<file path="src/rtl/dcp_pkg.sv">
`default_nettype none
// ============================================================================
// Module   : dcp_pkg
// Brief    : Shared types and ASCII constants for the DCP receive front end.
// Revision : 1.0 - initial release
// ============================================================================
package dcp_pkg;

    // Scanner FSM state encoding
    typedef enum logic [2:0] {
        ST_IDLE  = 3'd0,
        ST_SKIP  = 3'd1,
        ST_ACCUM = 3'd2,
        ST_DRAIN = 3'd3,
        ST_DONE  = 3'd4
    } state_t;

    localparam logic [7:0] SP  = 8'h20;
    localparam logic [7:0] TAB = 8'h09;
    localparam logic [7:0] CR  = 8'h0D;
    localparam logic [7:0] LF  = 8'h0A;
    localparam logic [7:0] BS  = 8'h08;
    localparam logic [7:0] DEL = 8'h7F;

    localparam logic TYPE_CHAR = 1'b0;
    localparam logic TYPE_HEX  = 1'b1;

    // Digit count value reported once more than eight digits were seen
    localparam logic [3:0] NDIG_OVF = 4'd9;

    function automatic logic is_blank(input logic [7:0] b);
        return (b == SP) || (b == TAB);
    endfunction

    function automatic logic is_eol(input logic [7:0] b);
        return (b == CR) || (b == LF);
    endfunction

endpackage : dcp_pkg
`default_nettype wire

</file>
<file path="src/rtl/dcp_scan_if.sv">
`default_nettype none
// ============================================================================
// Module   : dcp_scan_if
// Brief    : UART RX byte stream plus DCP request/response bundle.
//            master = UART RX / DCP side, slave = dcp_scan.
// Revision : 1.0 - initial release
// ============================================================================
interface dcp_scan_if;
    logic [7:0]  d_rx;
    logic        vld_rx;
    logic        rdy_rx;
    logic        req_rx;
    logic        type_rx;
    logic        ack_rx;
    logic [31:0] din_rx;
    logic        flag_rx;
    logic        err_rx;
    logic [3:0]  ndig_rx;

    modport master (
        output d_rx, vld_rx, req_rx, type_rx,
        input  rdy_rx, ack_rx, din_rx, flag_rx, err_rx, ndig_rx
    );

    modport slave (
        input  d_rx, vld_rx, req_rx, type_rx,
        output rdy_rx, ack_rx, din_rx, flag_rx, err_rx, ndig_rx
    );
endinterface : dcp_scan_if
`default_nettype wire

</file>
<file path="src/rtl/dcp_hex_nibble.sv">
`default_nettype none
// ============================================================================
// Module   : dcp_hex_nibble
// Brief    : ASCII hex digit (0-9, a-f, A-F) to 4-bit value decoder.
// Revision : 1.0 - initial release
// ============================================================================
module dcp_hex_nibble (
    input  wire logic [7:0] ascii,
    output logic      [3:0] nibble,
    output logic            valid
);

    // Letters share the low nibble pattern 1..6, so add 9 to reach 10..15
    always_comb begin
        nibble = 4'd0;
        valid  = 1'b0;
        if (ascii >= 8'h30 && ascii <= 8'h39) begin
            nibble = ascii[3:0];
            valid  = 1'b1;
        end else if ((ascii >= 8'h41 && ascii <= 8'h46) ||
                     (ascii >= 8'h61 && ascii <= 8'h66)) begin
            nibble = ascii[3:0] + 4'd9;
            valid  = 1'b1;
        end
    end

endmodule : dcp_hex_nibble
`default_nettype wire

</file>
<file path="src/rtl/dcp_scan.sv">
`default_nettype none
// ============================================================================
// Module   : dcp_scan
// Brief    : DCP receive front end. Returns one command character or one
//            parsed hex word per request, with line-end/error/digit status.
// Config   : DCP_SCAN_BACKSPACE_EN - BS/DEL erase the last hex digit.
// Revision : 1.0 - initial release
// ============================================================================
module dcp_scan
    import dcp_pkg::*;
(
    input  wire logic   clk,
    input  wire logic   rst_n,
    dcp_scan_if.slave   bus
);

    state_t      state;
    state_t      next_state;
    logic        mode;
    logic [31:0] acc;
    logic [3:0]  cnt;
    logic        rdy;
    logic        ack;
    logic        rdy_next;
    logic        ack_next;
    logic [31:0] din;
    logic        flag;
    logic        err;
    logic [3:0]  ndig;

    logic [7:0]  rx_byte;
    logic [3:0]  nib;
    logic        nib_vld;
    logic        xfer;
    logic        blank;
    logic        eol;
    logic        bs_hit;

    assign rx_byte = bus.d_rx;
    assign xfer    = bus.vld_rx && rdy;
    assign blank   = is_blank(rx_byte);
    assign eol     = is_eol(rx_byte);

`ifdef DCP_SCAN_BACKSPACE_EN
    assign bs_hit = (rx_byte == BS) || (rx_byte == DEL);
`else
    assign bs_hit = 1'b0;
`endif

    dcp_hex_nibble u_nibble (
        .ascii  (rx_byte),
        .nibble (nib),
        .valid  (nib_vld)
    );

    // State register; rdy/ack are registered copies of the next-state decode
    always_ff @(posedge clk or negedge rst_n) begin
        if (!rst_n) begin
            state <= ST_IDLE;
            rdy   <= 1'b0;
            ack   <= 1'b0;
        end else begin
            state <= next_state;
            rdy   <= rdy_next;
            ack   <= ack_next;
        end
    end

    // Next-state logic; a dropped request aborts any scanning state
    always_comb begin
        next_state = state;
        case (state)
            ST_IDLE: begin
                if (bus.req_rx) next_state = ST_SKIP;
            end
            ST_SKIP: begin
                if (!bus.req_rx) begin
                    next_state = ST_IDLE;
                end else if (xfer && !blank && !bs_hit) begin
                    if (mode == TYPE_CHAR) begin
                        if (!eol) next_state = ST_DONE;
                    end else if (nib_vld) begin
                        next_state = ST_ACCUM;
                    end else if (eol) begin
                        next_state = ST_DONE;
                    end else begin
                        next_state = ST_DRAIN;
                    end
                end
            end
            ST_ACCUM: begin
                if (!bus.req_rx) begin
                    next_state = ST_IDLE;
                end else if (xfer && !nib_vld && !bs_hit) begin
                    if (blank || eol) next_state = ST_DONE;
                    else              next_state = ST_DRAIN;
                end
            end
            ST_DRAIN: begin
                if (!bus.req_rx)     next_state = ST_IDLE;
                else if (xfer && eol) next_state = ST_DONE;
            end
            ST_DONE:  next_state = ST_IDLE;
            default:  next_state = ST_IDLE;
        endcase
    end

    // Output decode of the upcoming state (registered in the state process)
    always_comb begin
        rdy_next = 1'b0;
        ack_next = 1'b0;
        case (next_state)
            ST_SKIP, ST_ACCUM, ST_DRAIN: rdy_next = 1'b1;
            ST_DONE:                     ack_next = 1'b1;
            default: ;
        endcase
    end

    // Accumulator, digit count and result registers
    always_ff @(posedge clk or negedge rst_n) begin
        if (!rst_n) begin
            mode <= TYPE_CHAR;
            acc  <= 32'd0;
            cnt  <= 4'd0;
            din  <= 32'd0;
            flag <= 1'b0;
            err  <= 1'b0;
            ndig <= 4'd0;
        end else begin
            case (state)
                ST_IDLE: begin
                    if (bus.req_rx) begin
                        mode <= bus.type_rx;
                        acc  <= 32'd0;
                        cnt  <= 4'd0;
                    end
                end
                ST_SKIP: begin
                    if (bus.req_rx && xfer && !blank && !bs_hit) begin
                        if (mode == TYPE_CHAR) begin
                            if (!eol) begin
                                din  <= {24'd0, rx_byte};
                                flag <= 1'b0;
                                err  <= 1'b0;
                                ndig <= 4'd0;
                            end
                        end else if (nib_vld) begin
                            acc <= {acc[27:0], nib};
                            cnt <= 4'd1;
                        end else if (eol) begin
                            din  <= 32'd0;
                            flag <= 1'b1;
                            err  <= 1'b0;
                            ndig <= 4'd0;
                        end
                    end
                end
                ST_ACCUM: begin
                    if (bus.req_rx && xfer) begin
                        if (nib_vld) begin
                            acc <= {acc[27:0], nib};
                            cnt <= (cnt == NDIG_OVF) ? NDIG_OVF : cnt + 4'd1;
                        end else if (bs_hit) begin
                            // Erase the newest digit; an overflowed high digit stays lost
                            if (cnt != 4'd0) begin
                                acc <= {4'd0, acc[31:4]};
                                cnt <= cnt - 4'd1;
                            end
                        end else if (blank || eol) begin
                            din  <= acc;
                            flag <= eol;
                            err  <= 1'b0;
                            ndig <= cnt;
                        end
                    end
                end
                ST_DRAIN: begin
                    if (bus.req_rx && xfer && eol) begin
                        din  <= 32'd0;
                        flag <= 1'b1;
                        err  <= 1'b1;
                        ndig <= 4'd0;
                    end
                end
                default: ;
            endcase
        end
    end

    assign bus.rdy_rx  = rdy;
    assign bus.ack_rx  = ack;
    assign bus.din_rx  = din;
    assign bus.flag_rx = flag;
    assign bus.err_rx  = err;
    assign bus.ndig_rx = ndig;

endmodule : dcp_scan
`default_nettype wire
</file>
<file path="src/flat_wrapper.sv">
// flat-port wrapper written by rule: the top's interface ports become plain ports
module dcp_scan_flat import dcp_pkg::*;
  (clk, rst_n, bus_d_rx, bus_vld_rx, bus_req_rx, bus_type_rx, bus_rdy_rx, bus_ack_rx, bus_din_rx, bus_flag_rx, bus_err_rx, bus_ndig_rx);
  dcp_scan_if bus_i ();
  input  wire logic clk;
  input  wire logic rst_n;
  input wire logic [$bits(bus_i.d_rx)-1:0] bus_d_rx;
  input wire logic [$bits(bus_i.vld_rx)-1:0] bus_vld_rx;
  input wire logic [$bits(bus_i.req_rx)-1:0] bus_req_rx;
  input wire logic [$bits(bus_i.type_rx)-1:0] bus_type_rx;
  output wire logic [$bits(bus_i.rdy_rx)-1:0] bus_rdy_rx;
  output wire logic [$bits(bus_i.ack_rx)-1:0] bus_ack_rx;
  output wire logic [$bits(bus_i.din_rx)-1:0] bus_din_rx;
  output wire logic [$bits(bus_i.flag_rx)-1:0] bus_flag_rx;
  output wire logic [$bits(bus_i.err_rx)-1:0] bus_err_rx;
  output wire logic [$bits(bus_i.ndig_rx)-1:0] bus_ndig_rx;
  assign bus_i.d_rx = bus_d_rx;
  assign bus_i.vld_rx = bus_vld_rx;
  assign bus_i.req_rx = bus_req_rx;
  assign bus_i.type_rx = bus_type_rx;
  assign bus_rdy_rx = bus_i.rdy_rx;
  assign bus_ack_rx = bus_i.ack_rx;
  assign bus_din_rx = bus_i.din_rx;
  assign bus_flag_rx = bus_i.flag_rx;
  assign bus_err_rx = bus_i.err_rx;
  assign bus_ndig_rx = bus_i.ndig_rx;
  dcp_scan u_core (.clk(clk), .rst_n(rst_n), .bus(bus_i));
endmodule
</file>
<file path="config.mk">
export PLATFORM = asap7
export DESIGN_NAME = dcp_scan_flat
export DESIGN_NICKNAME = d
export VERILOG_FILES = /design/src/rtl/dcp_pkg.sv /design/src/rtl/dcp_scan_if.sv /design/src/rtl/dcp_hex_nibble.sv /design/src/rtl/dcp_scan.sv /design/src/flat_wrapper.sv
export SDC_FILE = /design/constraint.sdc
export NUM_CORES = 1
export LEC_CHECK = 0
export BUFFER_PORTS_ARGS = -buffer_cell BUFx2_ASAP7_75t_R
export CAP_MARGIN = 20
export CORE_MARGIN = 1.2
export CORE_UTILIZATION = 45
export CORNER = BC
export DETAILED_ROUTE_END_ITERATION = 10
export PLACE_DENSITY = 0.67
export SYNTH_ARGS = -nofsm -noshare
export SYNTH_HDL_FRONTEND = slang
export SYNTH_HIERARCHICAL = 1
export SYNTH_MINIMUM_KEEP_SIZE = 0
export SYNTH_SLANG_ARGS = --single-unit
</file>
<file path="constraint.sdc">
# times in ps, capacitances in fF
create_clock -name clk -period 340 [get_ports clk]
set_clock_uncertainty 20 [all_clocks]
set_input_delay 34 -clock clk [delete_from_list [all_inputs] [get_ports clk]]
set_output_delay 34 -clock clk [all_outputs]
set_load 1 [all_outputs]
</file>
# Word-level counts from Yosys, hierarchy flattened
# Cells that the tools add are included.
# totals
regBits	80
# op_classes
addsub	2
n_lt_le_gt_ge	6
n_eq_ne	24
n_mux	71
n_reduce_logical	24
# ops
cell	n
two-way mux 32 bit	14
case mux 32 bit (3 select lines)	2
two-way mux 4 bit	18
two-way mux 3 bit	12
equality test 8 x 4 -> 1 bit, second input constant	3
case mux 4 bit (3 select lines)	2
two-way mux 1 bit	20
>= comparator 8 x 7 -> 1 bit, second input constant	2
less-or-equal comparator 8 x 7 -> 1 bit, second input constant	2
inequality test 2 x 1 -> 1 bit, second input constant	7
equality test 3 x 2 -> 1 bit, second input constant	4
case mux 3 bit (4 select lines)	1
logical AND 1 bit	10
AND reduction 9 bit	1
equality test 8 x 6 -> 1 bit, second input constant	1
>= comparator 8 x 6 -> 1 bit, second input constant	1
less-or-equal comparator 8 x 6 -> 1 bit, second input constant	1
AND reduction 7 bit	1
equality test 3 x 1 -> 1 bit, second input constant	2
inequality test 3 bit, second input constant	2
case mux 1 bit (3 select lines)	2
nonzero test 3 bit	2
AND reduction 5 bit	1
adder 4 x 1 -> 4 bit, second input constant	1
10 further kinds	15

# Depth between registers and ports, before layout
# Gate-level depths: netlist of the first run.
# depth
ltp_word	13
ltp_mapped	13
mapped_depth_nobuf	10

# Hierarchy
# Netlist of the first run, hierarchy kept.
# by_module_without_submodules
mod	instances	cells_each	area_per_inst_um2	seq_area_each_um2
dcp_scan	1	414	59.078	29.947
dcp_hex_nibble	1	27	2.362	0.000

# Least setup slack after synthesis of the first run
# No wires, ideal clock.
# synth_path
path_kind	in2reg
startpoint	input port bus_d_rx[0]
endpoint	register u_core.din[29], in the netlist u_core/bus.din_rx[29]
arrival_ps	252.1
required_ps	305.3
slack_ps	53.2
path_stages	13
path_buffers	3
path_cell_list	BUFx6f AND3x1 INVx1 OA211x2 AO21x2 INVx1 AND3x1 OA211x2 AO31x2 BUFx6f BUFx6f OA211x2 AO21x2
# synth_between
elab_chain_cells	7
# synth_rtl
element	line_no	text
from (decl)	flat_wrapper.sv:7	input wire logic [$bits(bus_i.d_rx)-1:0] bus_d_rx;
>= comparator 8 x 7 -> 1 bit (tied with other cells)	dcp_hex_nibble.sv:20	end else if ((ascii >= 8'h41 && ascii <= 8'h46) ||
logical AND 1 bit (on tied branches)	dcp_hex_nibble.sv:20, dcp_hex_nibble.sv:21	
logical OR 1 bit	dcp_hex_nibble.sv:20	
two-way mux 1 bit	dcp_hex_nibble.sv:20	
two-way mux 1 bit *	dcp_hex_nibble.sv:17	if (ascii >= 8'h30 && ascii <= 8'h39) begin
net u_core.nib_vld	dcp_scan.sv:33	logic nib_vld;
inequality test 3 bit (no source line) or inequality test 2 bit (tied branches)	n/a	
AND reduction 9 bit (no source line) *	n/a	
to (signal assigned)	dcp_scan.sv:142	din <= {24'd0, rx_byte};
to (decl)	dcp_scan.sv:26	logic [31:0] din;
# Mark *: on every way through the listed nets, which the timed path passes. The rest lies on a longest branch.
# A chain may end at the register's enable or synchronous reset.

# Final worst setup path of the first run
# layout_path
startpoint	register u_core.state[1]
endpoint	register u_core.acc[5]
# layout_between
elab_chain_cells	3
# layout_rtl
element	line_no	text
from (decl)	dcp_scan.sv:17	state_t state;
from (signal assigned)	dcp_scan.sv:63	state <= next_state;
equality test 3 x 1 -> 1 bit (tied with other cells)	dcp_scan.sv:130	case (state)
inequality test 2 x 1 -> 1 bit (no source line) (tied with other cells)	n/a	
AND reduction 5 bit (no source line)	n/a	
to (signal assigned)	dcp_scan.sv:148	acc <= {acc[27:0], nib};
to (signal assigned)	dcp_scan.sv:161	acc <= {acc[27:0], nib};
to (signal assigned)	dcp_scan.sv:166	acc <= {4'd0, acc[31:4]};
to (decl)	dcp_scan.sv:20	logic [31:0] acc;
# Several ways; a longest one is shown, not always the timed one.

==> run metrics, run 1 <==
area grow syn2layout 16.6%; Worst-Skew Late Latency 47 ps; Synth Instances 441; top area cells in the synthesized netlist DFFASRHQNx1, AO21x1, INVx1; Placement Cell Area about 69 µm²; Final period util 88.0%; R2R cell count 5; arrival time of the worst setup path 311 ps; NumNets Final 584; Setup CP Type register to register; Placed Cells 637; first-pass GRT wire length 1.89 mm; CP Depth 5; delay-heaviest family, CP simple AND/OR/NAND/NOR gates; Ys Warns 34; sequential fraction of the synthesis area about half; row count 42; crit-path cells INVx1, AND3x1, NOR2x1, OR3x1, OAI21x1; post-synthesis cell type count 35; fill cell count between 700 and 800; largest net degree at the start of global routing 80; # resized after CTS 0; die width 14.1 µm; utilization after layout 54.4%; Worst Max-Slew Pin Slew 187 ps; Core Area 132 µm²; PwrDens 12200 mW/mm²; Total Power 0.872 mW; Longest Clk Path Bufs 2; sum of buffers and inverters on the critical path 1; total track usage 7.38%; GRT Residual Overflow 0; routed wire length between 1 and 1.5 mm; Pre-antenna DRT Iters 4; CP peak stage delay 72 ps; relative slew slack 41.7%; CTS tree built; r2r startpoint u_core/state[1]; f_max 3340 MHz; DR vias/cell ~6.7; Worst-path clk slew 18 ps; Hold Buf Count CTS 7; final instance area a little over 70 µm²; Final Hold Vio Count 5; DR DRC count 0; Startpoint Class register; Final GP Congestion roughly 0.52; WL/cell 1.75 µm; DIE AREA between 150 and 200 µm²; via count 4409; Critical path origin u_core/state[1]; CP max stage cell NOR2x1; Post-Syn Area 61.4 µm²; Finish-stage setup viols 0; initial drt markers 126; Synth top area share 48.7%; H-tree lvl count 3; VDD IR max about 4.2 mV; RSZ-0062 raised after global routing false; reg-to-reg critical path endpoint u_core/acc[5]; PortBufs 52; ANT nets after route 0; Synth area leader DFFASRHQNx1; class of the worst hold path primary input to async pin; post-synthesis register bit count slightly below 80; initial core utilization 46.7%; peak fanout along the critical path 24; Post-Route Setup TNS 0 ps; crit path time final 299 ps; CTS Root Cell BUFx4; Finished Layout Cells 660; CP required 352 ps; post-CTS setup buffers 0; failing checks hold timing; antenna cells 0; fraction of final layout cells sized beyond drive strength 1 26.7%; hold slack -3.87 ps; fin. max-slew vios 0; I/O pin count 53; outcome finished with violations; CP Capture Type register; vias in the first global route 4062; Die Y-Extent 14.1 µm; syn avg cell area 0.139 µm²; leakage power 35.4 nW; DP Wirelength 833 µm; CTS sink count around 80; Max Cap Viol 0; cts bufs inserted 9; FF-to-FF setup slack 41 ps
[flip-flops by register name (all words and copies together), names as in the netlist]
register	flops
u_core/bus.rdy_rx	1
u_core/cnt	4
u_core/mode	1
u_core/bus.err_rx	1
u_core/bus.din_rx	32
u_core/acc	32
u_core/state	3
u_core/bus.flag_rx	1
u_core/bus.ndig_rx	4
[kinds of logic (layout without fill, tap and decap cells)]
kind of cell | count (synthesis) | after routing | synth area share (%)
flops | 79 | 79 | 48.7
fa+ha+maj | 1 | 1 | 0.214
compound gates | 145 | 145 | 25.2
simple gates | 90 | 90 | 13.8
buf+inv | 125 | 182 | 12.0
other cells | 1 | 79 | 0.0712
[layer usage]
layer | up-vias | global-route usage [%] | wire length (µm)
M1 | 1666 | - | -
M2 | 2466 | 15.9 | 434
M3 | 239 | 15.5 | 596
M4 | 38 | 2.04 | 95
M5 | 0 | 2.57 | 30
M6 | 0 | 0 | 0
M7 | - | 0 | 0
[report_power, final]
group / internal, mW / switching [mW] / leakage [nW] / total, mW
clock: 0.138 / 0.118 / 1.60 / 0.257
combinational: 0.126 / 0.195 / 25.7 / 0.321
sequential: 0.266 / 0.0279 / 8.03 / 0.294
[metrics by stage]
step / hold slack (ps) / setup WS (ps)
after floorplan: -2.90 / 53.2
after global placement: 18.1 / 33.1
after detailed placement: 18.0 / 26.3
after CTS: 6.65 / 48.1
after global routing: 6.78 / 33.4
final: -3.87 / 41.0
[worst reg2reg max path: stages, from the launching register on]
cell	delay, ps
DFFASRHQNx1	60
INVx1	22
AND3x1	57
NOR2x1	73
OR3x1	45
OAI21x1	7
[how the worst max path moves through the flow]
stage	slack, ps	end
2_1_floorplan	53	u_core/bus.din_rx[29]
3_3_place_gp	33	u_core/bus.din_rx[26]
3_5_place_dp	26	u_core/bus.din_rx[27]
4_1_cts	48	u_core/acc[5]
5_1_grt	33	u_core/acc[5]
6_report	41	u_core/acc[5]
[synth_stat cells]
cell type and count:
INVx1 94, DFFASRHQNx1 79, AO21x1 51, OA211x2 32
OR3x1 31, OAI21x1 28, AND3x1 23, BUFx2 15
OA21x2 13, AO22x1 8, BUFx3 7, AND2x2 6
AO32x1 6, NOR2x1 6, OR2x2 5, BUFx6f 4
OR5x1 4, AND4x1 3, AO21x2 3, BUFx12f 3
NAND2x1 3, AND3x2 2, AOI21x1 2, OR4x1 2
AND5x1 1, AO31x2 1, BUFx4f 1, INVx2 1
MAJx2 1, NAND3x1 1, NAND3x2 1, NOR3x1 1
OA22x2 1, OR4x2 1, TIEHIx1 1
[final cells by class]
class	count	area [µm²]	share of cell area [%]
flip-flops and latches	79	29.9	41.8
multi-input cells	236	24.1	33.6
repair buffers	71	5.58	7.79
inverters	95	4.17	5.82
tie cells	79	3.46	4.82
well taps	84	2.45	3.42
clock buffers	15	1.88	2.62
clock inverters	1	0.0875	0.122
[cell usage in the layout (no fill, tap or decap), drive strengths merged]
cell type | netlist | layout
OA211 | 32 | 32
AO32 | 6 | 6
NOR3 | 1 | 1
NOR2 | 6 | 6
AND2 | 6 | 6
AO22 | 8 | 8
AND5 | 1 | 1
NAND2 | 3 | 3
OAI21 | 28 | 28
AND4 | 3 | 3
AO21 | 54 | 54
OR2 | 5 | 5
DFFASRHQN | 79 | 79
BUF | 30 | 86
OA21 | 13 | 13
OR5 | 4 | 4
AND3 | 25 | 25
OA22 | 1 | 1
NAND3 | 2 | 2
OR4 | 3 | 3
OR3 | 31 | 31
TIEHI | 1 | 79
MAJ | 1 | 1
AOI21 | 2 | 2
INV | 95 | 96
AO31 | 1 | 1
(Power assumes the default switching activity.)
==> run 2: changes to the inputs <==
Settings changed: ABC_AREA set to 1, PLACE_DENSITY 0.67 to 0.66, SLEW_MARGIN set to 40.
==> run 2 against run 1 <==
The flow still finishes with violations (hold timing). Worst hold slack better by 3.0 ps. Global-route usage shrank 0.30 points. Non-clock buffer count rose by 11. Worst setup slack gained 30 ps. Via count rose by 20%. Largest power group unchanged. Sequential power up 7.8%. Die area is 28% higher. Synthesized area increased by 35%. First-iteration DRC count down 2.4%. Utilization down 2.2 points. Critical path type is now primary input to register. Final cell count is 31% higher.
==> run metrics, run 2 <==
routed wire length 1.43 mm; top_reg_cell synth DFFASRHQNx1; DIE AREA 255 µm²; Synth top cells by count NAND2x1, INVx1, DFFASRHQNx1; initial drt markers 123; H-tree lvl count 3; Logic pwr share 49.1%; Startpoint Class primary input; Ys Warns 34; RSZ-0062 raised after global routing false; commonest non-fill, non-tap cells in the layout NAND2x1, INVx1, DFFASRHQNx1, TIEHIx1, NAND3x1; most frequent cell after synthesis NAND2x1; total track usage around 7.1%; sequential fraction of the synthesis area 36.2%; clock power share between 20% and 30%; M2 WL 568 µm; Post-Route Setup TNS 0 ps; DR vias/cell 6.13; post-synthesis cell type count 28; reg-to-reg critical path endpoint u_core/bus.din_rx[16]; CTS tree built; syn avg cell area 0.132 µm²; antenna cells 0; Post-synth ARST share 100%; VDD IR max 3.36 mV; CP Capture Type register; fin. max-slew vios 0; CP required 354 ps; Worst Max-Slew Pin Slew 172 ps; Synth top area share a little over a third; internal power 0.546 mW; die width 16.0 µm; Synth Instances 627; Die Y-Extent around 16 µm; routed wire length on M4 95 µm; WL/cell around 1.7 µm; Synth area leader DFFASRHQNx1; area grow syn2layout 12.6%; worst slack, placed 33.7 ps; row count 49; largest net degree at the start of global routing 46; Max Cap Viol 0; cts bufs inserted 9; WL M3 743 µm; NumNets Final 773; fraction of final layout cells sized beyond drive strength 1 around a fifth; R2R cell count 7; post-synthesis register bit count 79; f_max 3720 MHz; class of the worst hold path primary input to async pin; Final Hold Vio Count 1; top area cells in the synthesized netlist DFFASRHQNx1, NAND3x1, NAND2x1; DP Wirelength 1.06 mm; failing checks hold timing; outcome finished with violations; peak fanout along the critical path 13; PortBufs between 50 and 60; Switching Share 49.8%; fill cell count slightly below 1000; Reg power frac 29.1%; Worst-path clk slew 18 ps; vias in the first global route 5174; Psw between 0.5 and 0.6 mW; worst setup margin around 71 ps; arrival time of the worst setup path 283 ps; Worst-Skew Late Latency 48 ps; relative slew slack 46.4%; # resized after CTS 0; FF-to-FF setup slack 72 ps; ANT nets after route 0; leakage power 46.9 nW; PwrDens 11700 mW/mm²; I/O pin count 53; sequential cell area 29.9 µm²; Core Area 179 µm²; Pre-antenna DRT Iters 4; Setup CP Type primary input to register; via count 5287; DR DRC count 0; Final GP Congestion 0.533; initial core utilization 46.4%; CTS sink count 79; Longest Clk Path Bufs 2; crit path time final 269 ps; hold slack -0.825 ps; GRT Residual Overflow 0; Post-Syn Area ~83 µm²; Final period util 79.2%; area of the multi-input gates 44.1 µm²; first-pass GRT wire length 2.44 mm; most common cell after layout, fill and taps aside NAND2x1; r2r startpoint u_core/state[0]; Finish-stage setup viols 0; CTS Root Cell BUFx4
## run 2: worst max-delay path, stage by stage
cell and delay (ps):
BUFx2 10, BUFx2 23, NOR2x1 14, NAND2x1 12, NOR2x1 14, AOI21x1 18
INVx1 16, INVx1 13, NAND2x1 12, AOI21x1 22, NAND2x2 13, NAND2x2 24
BUFx6f 22, OAI21x1 10, NAND2x1 11
## run 2: area by class of cell
type,instances,area share (%)
Multi-Input combinational cell,407,47.3
Sequential cell,79,32.1
Timing Repair Buffer,82,7.10
Inverter,102,4.85
Tie cell,79,3.70
Tap cell,98,3.06
Clock buffer,12,1.50
Clock inverter,4,0.359
## run 2: layer usage
metal / part of all wire (%) / vias to the layer above / GRT usage [%]
M1: - / 2120 / -
M2: 40 / 2961 / 16.0
M3: 52 / 180 / 14.7
M4: 6.6 / 26 / 1.94
M5: 1.7 / 0 / 1.64
M6: 0 / 0 / 0
M7: 0 / - / 0
## run 2: cells by family after synthesis
group / count (synthesis) / share of synthesized area, %
and+or+nand+nor: 327 / 42.3
buffers and inverters: 140 / 10.7
AOI/OAI and AO/OA: 80 / 10.9
DFF: 79 / 36.2
other: 1 / 0.0528
## run 2: worst max-delay path by stage
stage	slack, ps	cells after the start	start	endpoint
after global placement	39	13	bus_d_rx[1]	u_core/bus.din_rx[13]
after CTS	76	7	u_core/state[0]	u_core/acc[7]
after floorplan	75	14	bus_d_rx[1]	u_core/bus.din_rx[14]
after detailed placement	34	13	bus_d_rx[1]	u_core/bus.din_rx[13]
final	71	15	bus_d_rx[3]	u_core/bus.din_rx[10]
after global routing	63	15	bus_d_rx[3]	u_core/bus.din_rx[13]
## run 2: metrics by stage
| step | utilization [%] | area, µm² | instances | total power, mW |
|---|---|---|---|---|
| global placement | 50.8 | 90.8 | 837 | 0.853 |
| global route | 52.2 | 93.3 | 863 | 1.13 |
| CTS | 52.2 | 93.3 | 863 | 1.10 |
| floorplan | - | 86.2 | 705 | 0.793 |
| detailed placement | 50.8 | 90.8 | 837 | 0.856 |
| finish | 52.2 | 93.3 | 863 | 1.09 |
## run 2: power by group through the flow
stage	clock (mW)	sequential (mW)	combinational, mW
finish	0.237	0.317	0.534
global route	0.251	0.320	0.562
floorplan	0	0.316	0.477
CTS	0.240	0.317	0.538
detailed placement	0	0.325	0.532
global placement	0	0.324	0.529
## run 2: timing repair
| action | CTS | global route |
|---|---|---|
| endpoints found under the setup margin | 0 | 0 |
| hold buffers | 10 | 0 |
| setup buffers | 0 | 0 |
| endpoints found under the hold margin | 30 | 0 |
==> run 3: changes to the inputs <==
Clock period 340 ps to 250 ps, I/O delays scaled along.
==> run 3 against run 2 <==
The run now ends clean. Worst hold slack better by 4.3 ps. Global-route usage rose by 0.38 points. Utilization up 2.4 points. Sequential share of layout area down 1.4 points. Die area stayed put. Register-to-register slack got worse by 63 ps. Combinational power grew 52%. Critical path depth fell by 6. Clock power grew 38%. Total power grew 43%. First-iteration DRC count shrank 25%.
==> run metrics, run 3 (synthesis gave the netlist of run 2 again) <==
outcome completed; routed wire length on M4 118 µm; WL M3 767 µm; Psw 0.748 mW; H-tree lvl count 3; Worst-path clk slew 19 ps; commonest non-fill, non-tap cells in the layout NAND2x1, INVx1, DFFASRHQNx1, TIEHIx1, NAND3x1; largest net degree at the start of global routing 50; post-CTS setup buffers 0; Logic pwr share 52.0%; leakage power 52.3 nW; DR DRC count 0; crit path time final 241 ps; via count 5573; fill cell count 931; f_max 4150 MHz; hold slack ~3.5 ps; class of the worst hold path primary input to register; reg-to-reg critical path endpoint u_core/acc[26]; Core Area 179 µm²; relative slew slack about two thirds; CTS Root Cell BUFx4; I/O pin count between 50 and 60; area grow syn2layout 17.9%; VDD IR max 4.66 mV; row count 49; Worst Hold Depth 5; WL/cell 1.68 µm; # resized after CTS 0; Post-Route Setup TNS 0 ps; fraction of final layout cells sized beyond drive strength 1 24.4%; Total Power 1.56 mW; DIE AREA roughly 250 µm²; Longest Clk Path Bufs 2; peak fanout along the critical path 12; Switching Share 48.0%; hold endpoint u_core/mode; DR vias/cell roughly 6; DP Wirelength 1.13 mm; antenna cells 0; most common cell after layout, fill and taps aside NAND2x1; ANT nets after route 0; total track usage 7.45%; r2r startpoint u_core/state[1]; initial drt markers 92; Final Hold Vio Count 0; Final period util 96.5%; Finish-stage setup viols 0; fin. max-slew vios 0; R2R cell count 9; Worst-Skew Late Latency 48 ps; Pre-antenna DRT Iters 2; CTS sink count between 70 and 80; cts bufs inserted 9; FF-to-FF setup slack 9 ps; Die Y-Extent about 16 µm; CP required roughly 260 ps; RSZ-0062 raised after global routing false; PwrDens 16000 mW/mm²; GRT Residual Overflow 0; Final GP Congestion 0.539; arrival time of the worst setup path 255 ps; CP Capture Type register; die width between 15 and 20 µm; NumNets Final 813; PortBufs 52; hold path startpoint bus_type_rx; Reg power frac approximately 27%; first-pass GRT wire length ~2.5 mm; vias in the first global route about 5400; clock power share 21.0%; Setup CP Type register to register; Startpoint Class register; internal power 0.811 mW; initial core utilization 46.4%; routed wire length 1.51 mm; Worst Max-Slew Pin Slew 102 ps; M2 WL 591 µm; Max Cap Viol 0; CTS tree built
==> run 3: final cells by class <==
| class | instances | area, µm² | share of cell area, % |
|---|---|---|---|
| clock inverters | 2 | 0.160 | 0.164 |
| inverters | 102 | 4.53 | 4.64 |
| tie cells | 79 | 3.46 | 3.54 |
| repair buffers | 122 | 11.0 | 11.2 |
| multi-input cells | 407 | 44.1 | 45.2 |
| clock buffers | 13 | 1.57 | 1.61 |
| well taps | 98 | 2.86 | 2.93 |
| flip-flops and latches | 79 | 29.9 | 30.7 |
==> run 3: worst max-delay path by stage <==
stage	startpoint	to	slack (ps)	depth (start not counted)
global placement	bus_d_rx[3]	u_core/bus.flag_rx	0.7	13
detailed placement	bus_d_rx[3]	u_core/bus.flag_rx	-3	13
finish	u_core/state[1]	u_core/acc[26]	9	9
floorplan	bus_d_rx[1]	u_core/bus.din_rx[14]	0.5	14
global route	u_core/state[1]	u_core/acc[26]	1	9
CTS	u_core/state[1]	u_core/acc[26]	10	9
==> run 3: critical path: stages, from the launching register on <==
cell         delay [ps]
DFFASRHQNx1          52
INVx1                12
OR3x2                33
NAND2x2              12
AO21x1               14
OA21x2               23
BUFx6f               20
BUFx3                18
NAND3x1               8
NAND2x1              11
==> run 3: power groups by stage <==
stage	combinational [mW]	sequential, mW	clock (mW)
floorplan	0.649	0.429	0
global placement	0.798	0.431	0
detailed placement	0.804	0.432	0
CTS	0.815	0.423	0.330
global route	0.848	0.425	0.345
finish	0.810	0.422	0.327
==> run 3: routing by layer <==
layer / vias to the layer above / track usage (%) / part of all wire [%]
M1: 2198 / - / -
M2: 3088 / 16.9 / 39
M3: 252 / 15.4 / 51
M4: 35 / 1.67 / 7.8
M5: 0 / 2.18 / 2.2
M6: 0 / 0 / 0
M7: - / 0 / 0
==> run 3: timing repair <==
item                                   CTS  global route
endpoints found under the hold margin   41             1
setup endpoints to repair                0             0
hold buffers                            19             1
==> run 3: stage by stage <==
stage                     cells  setup WS [ps]  util [%]  area, µm²
after global placement      867          0.675      52.9       94.4
after global routing        902           1.30      54.7       97.6
final                       902           8.82      54.7       97.6
after floorplan             705          0.534         -       86.2
after CTS                   901           9.59      54.6       97.6
after detailed placement    867          -3.13      52.9       94.4
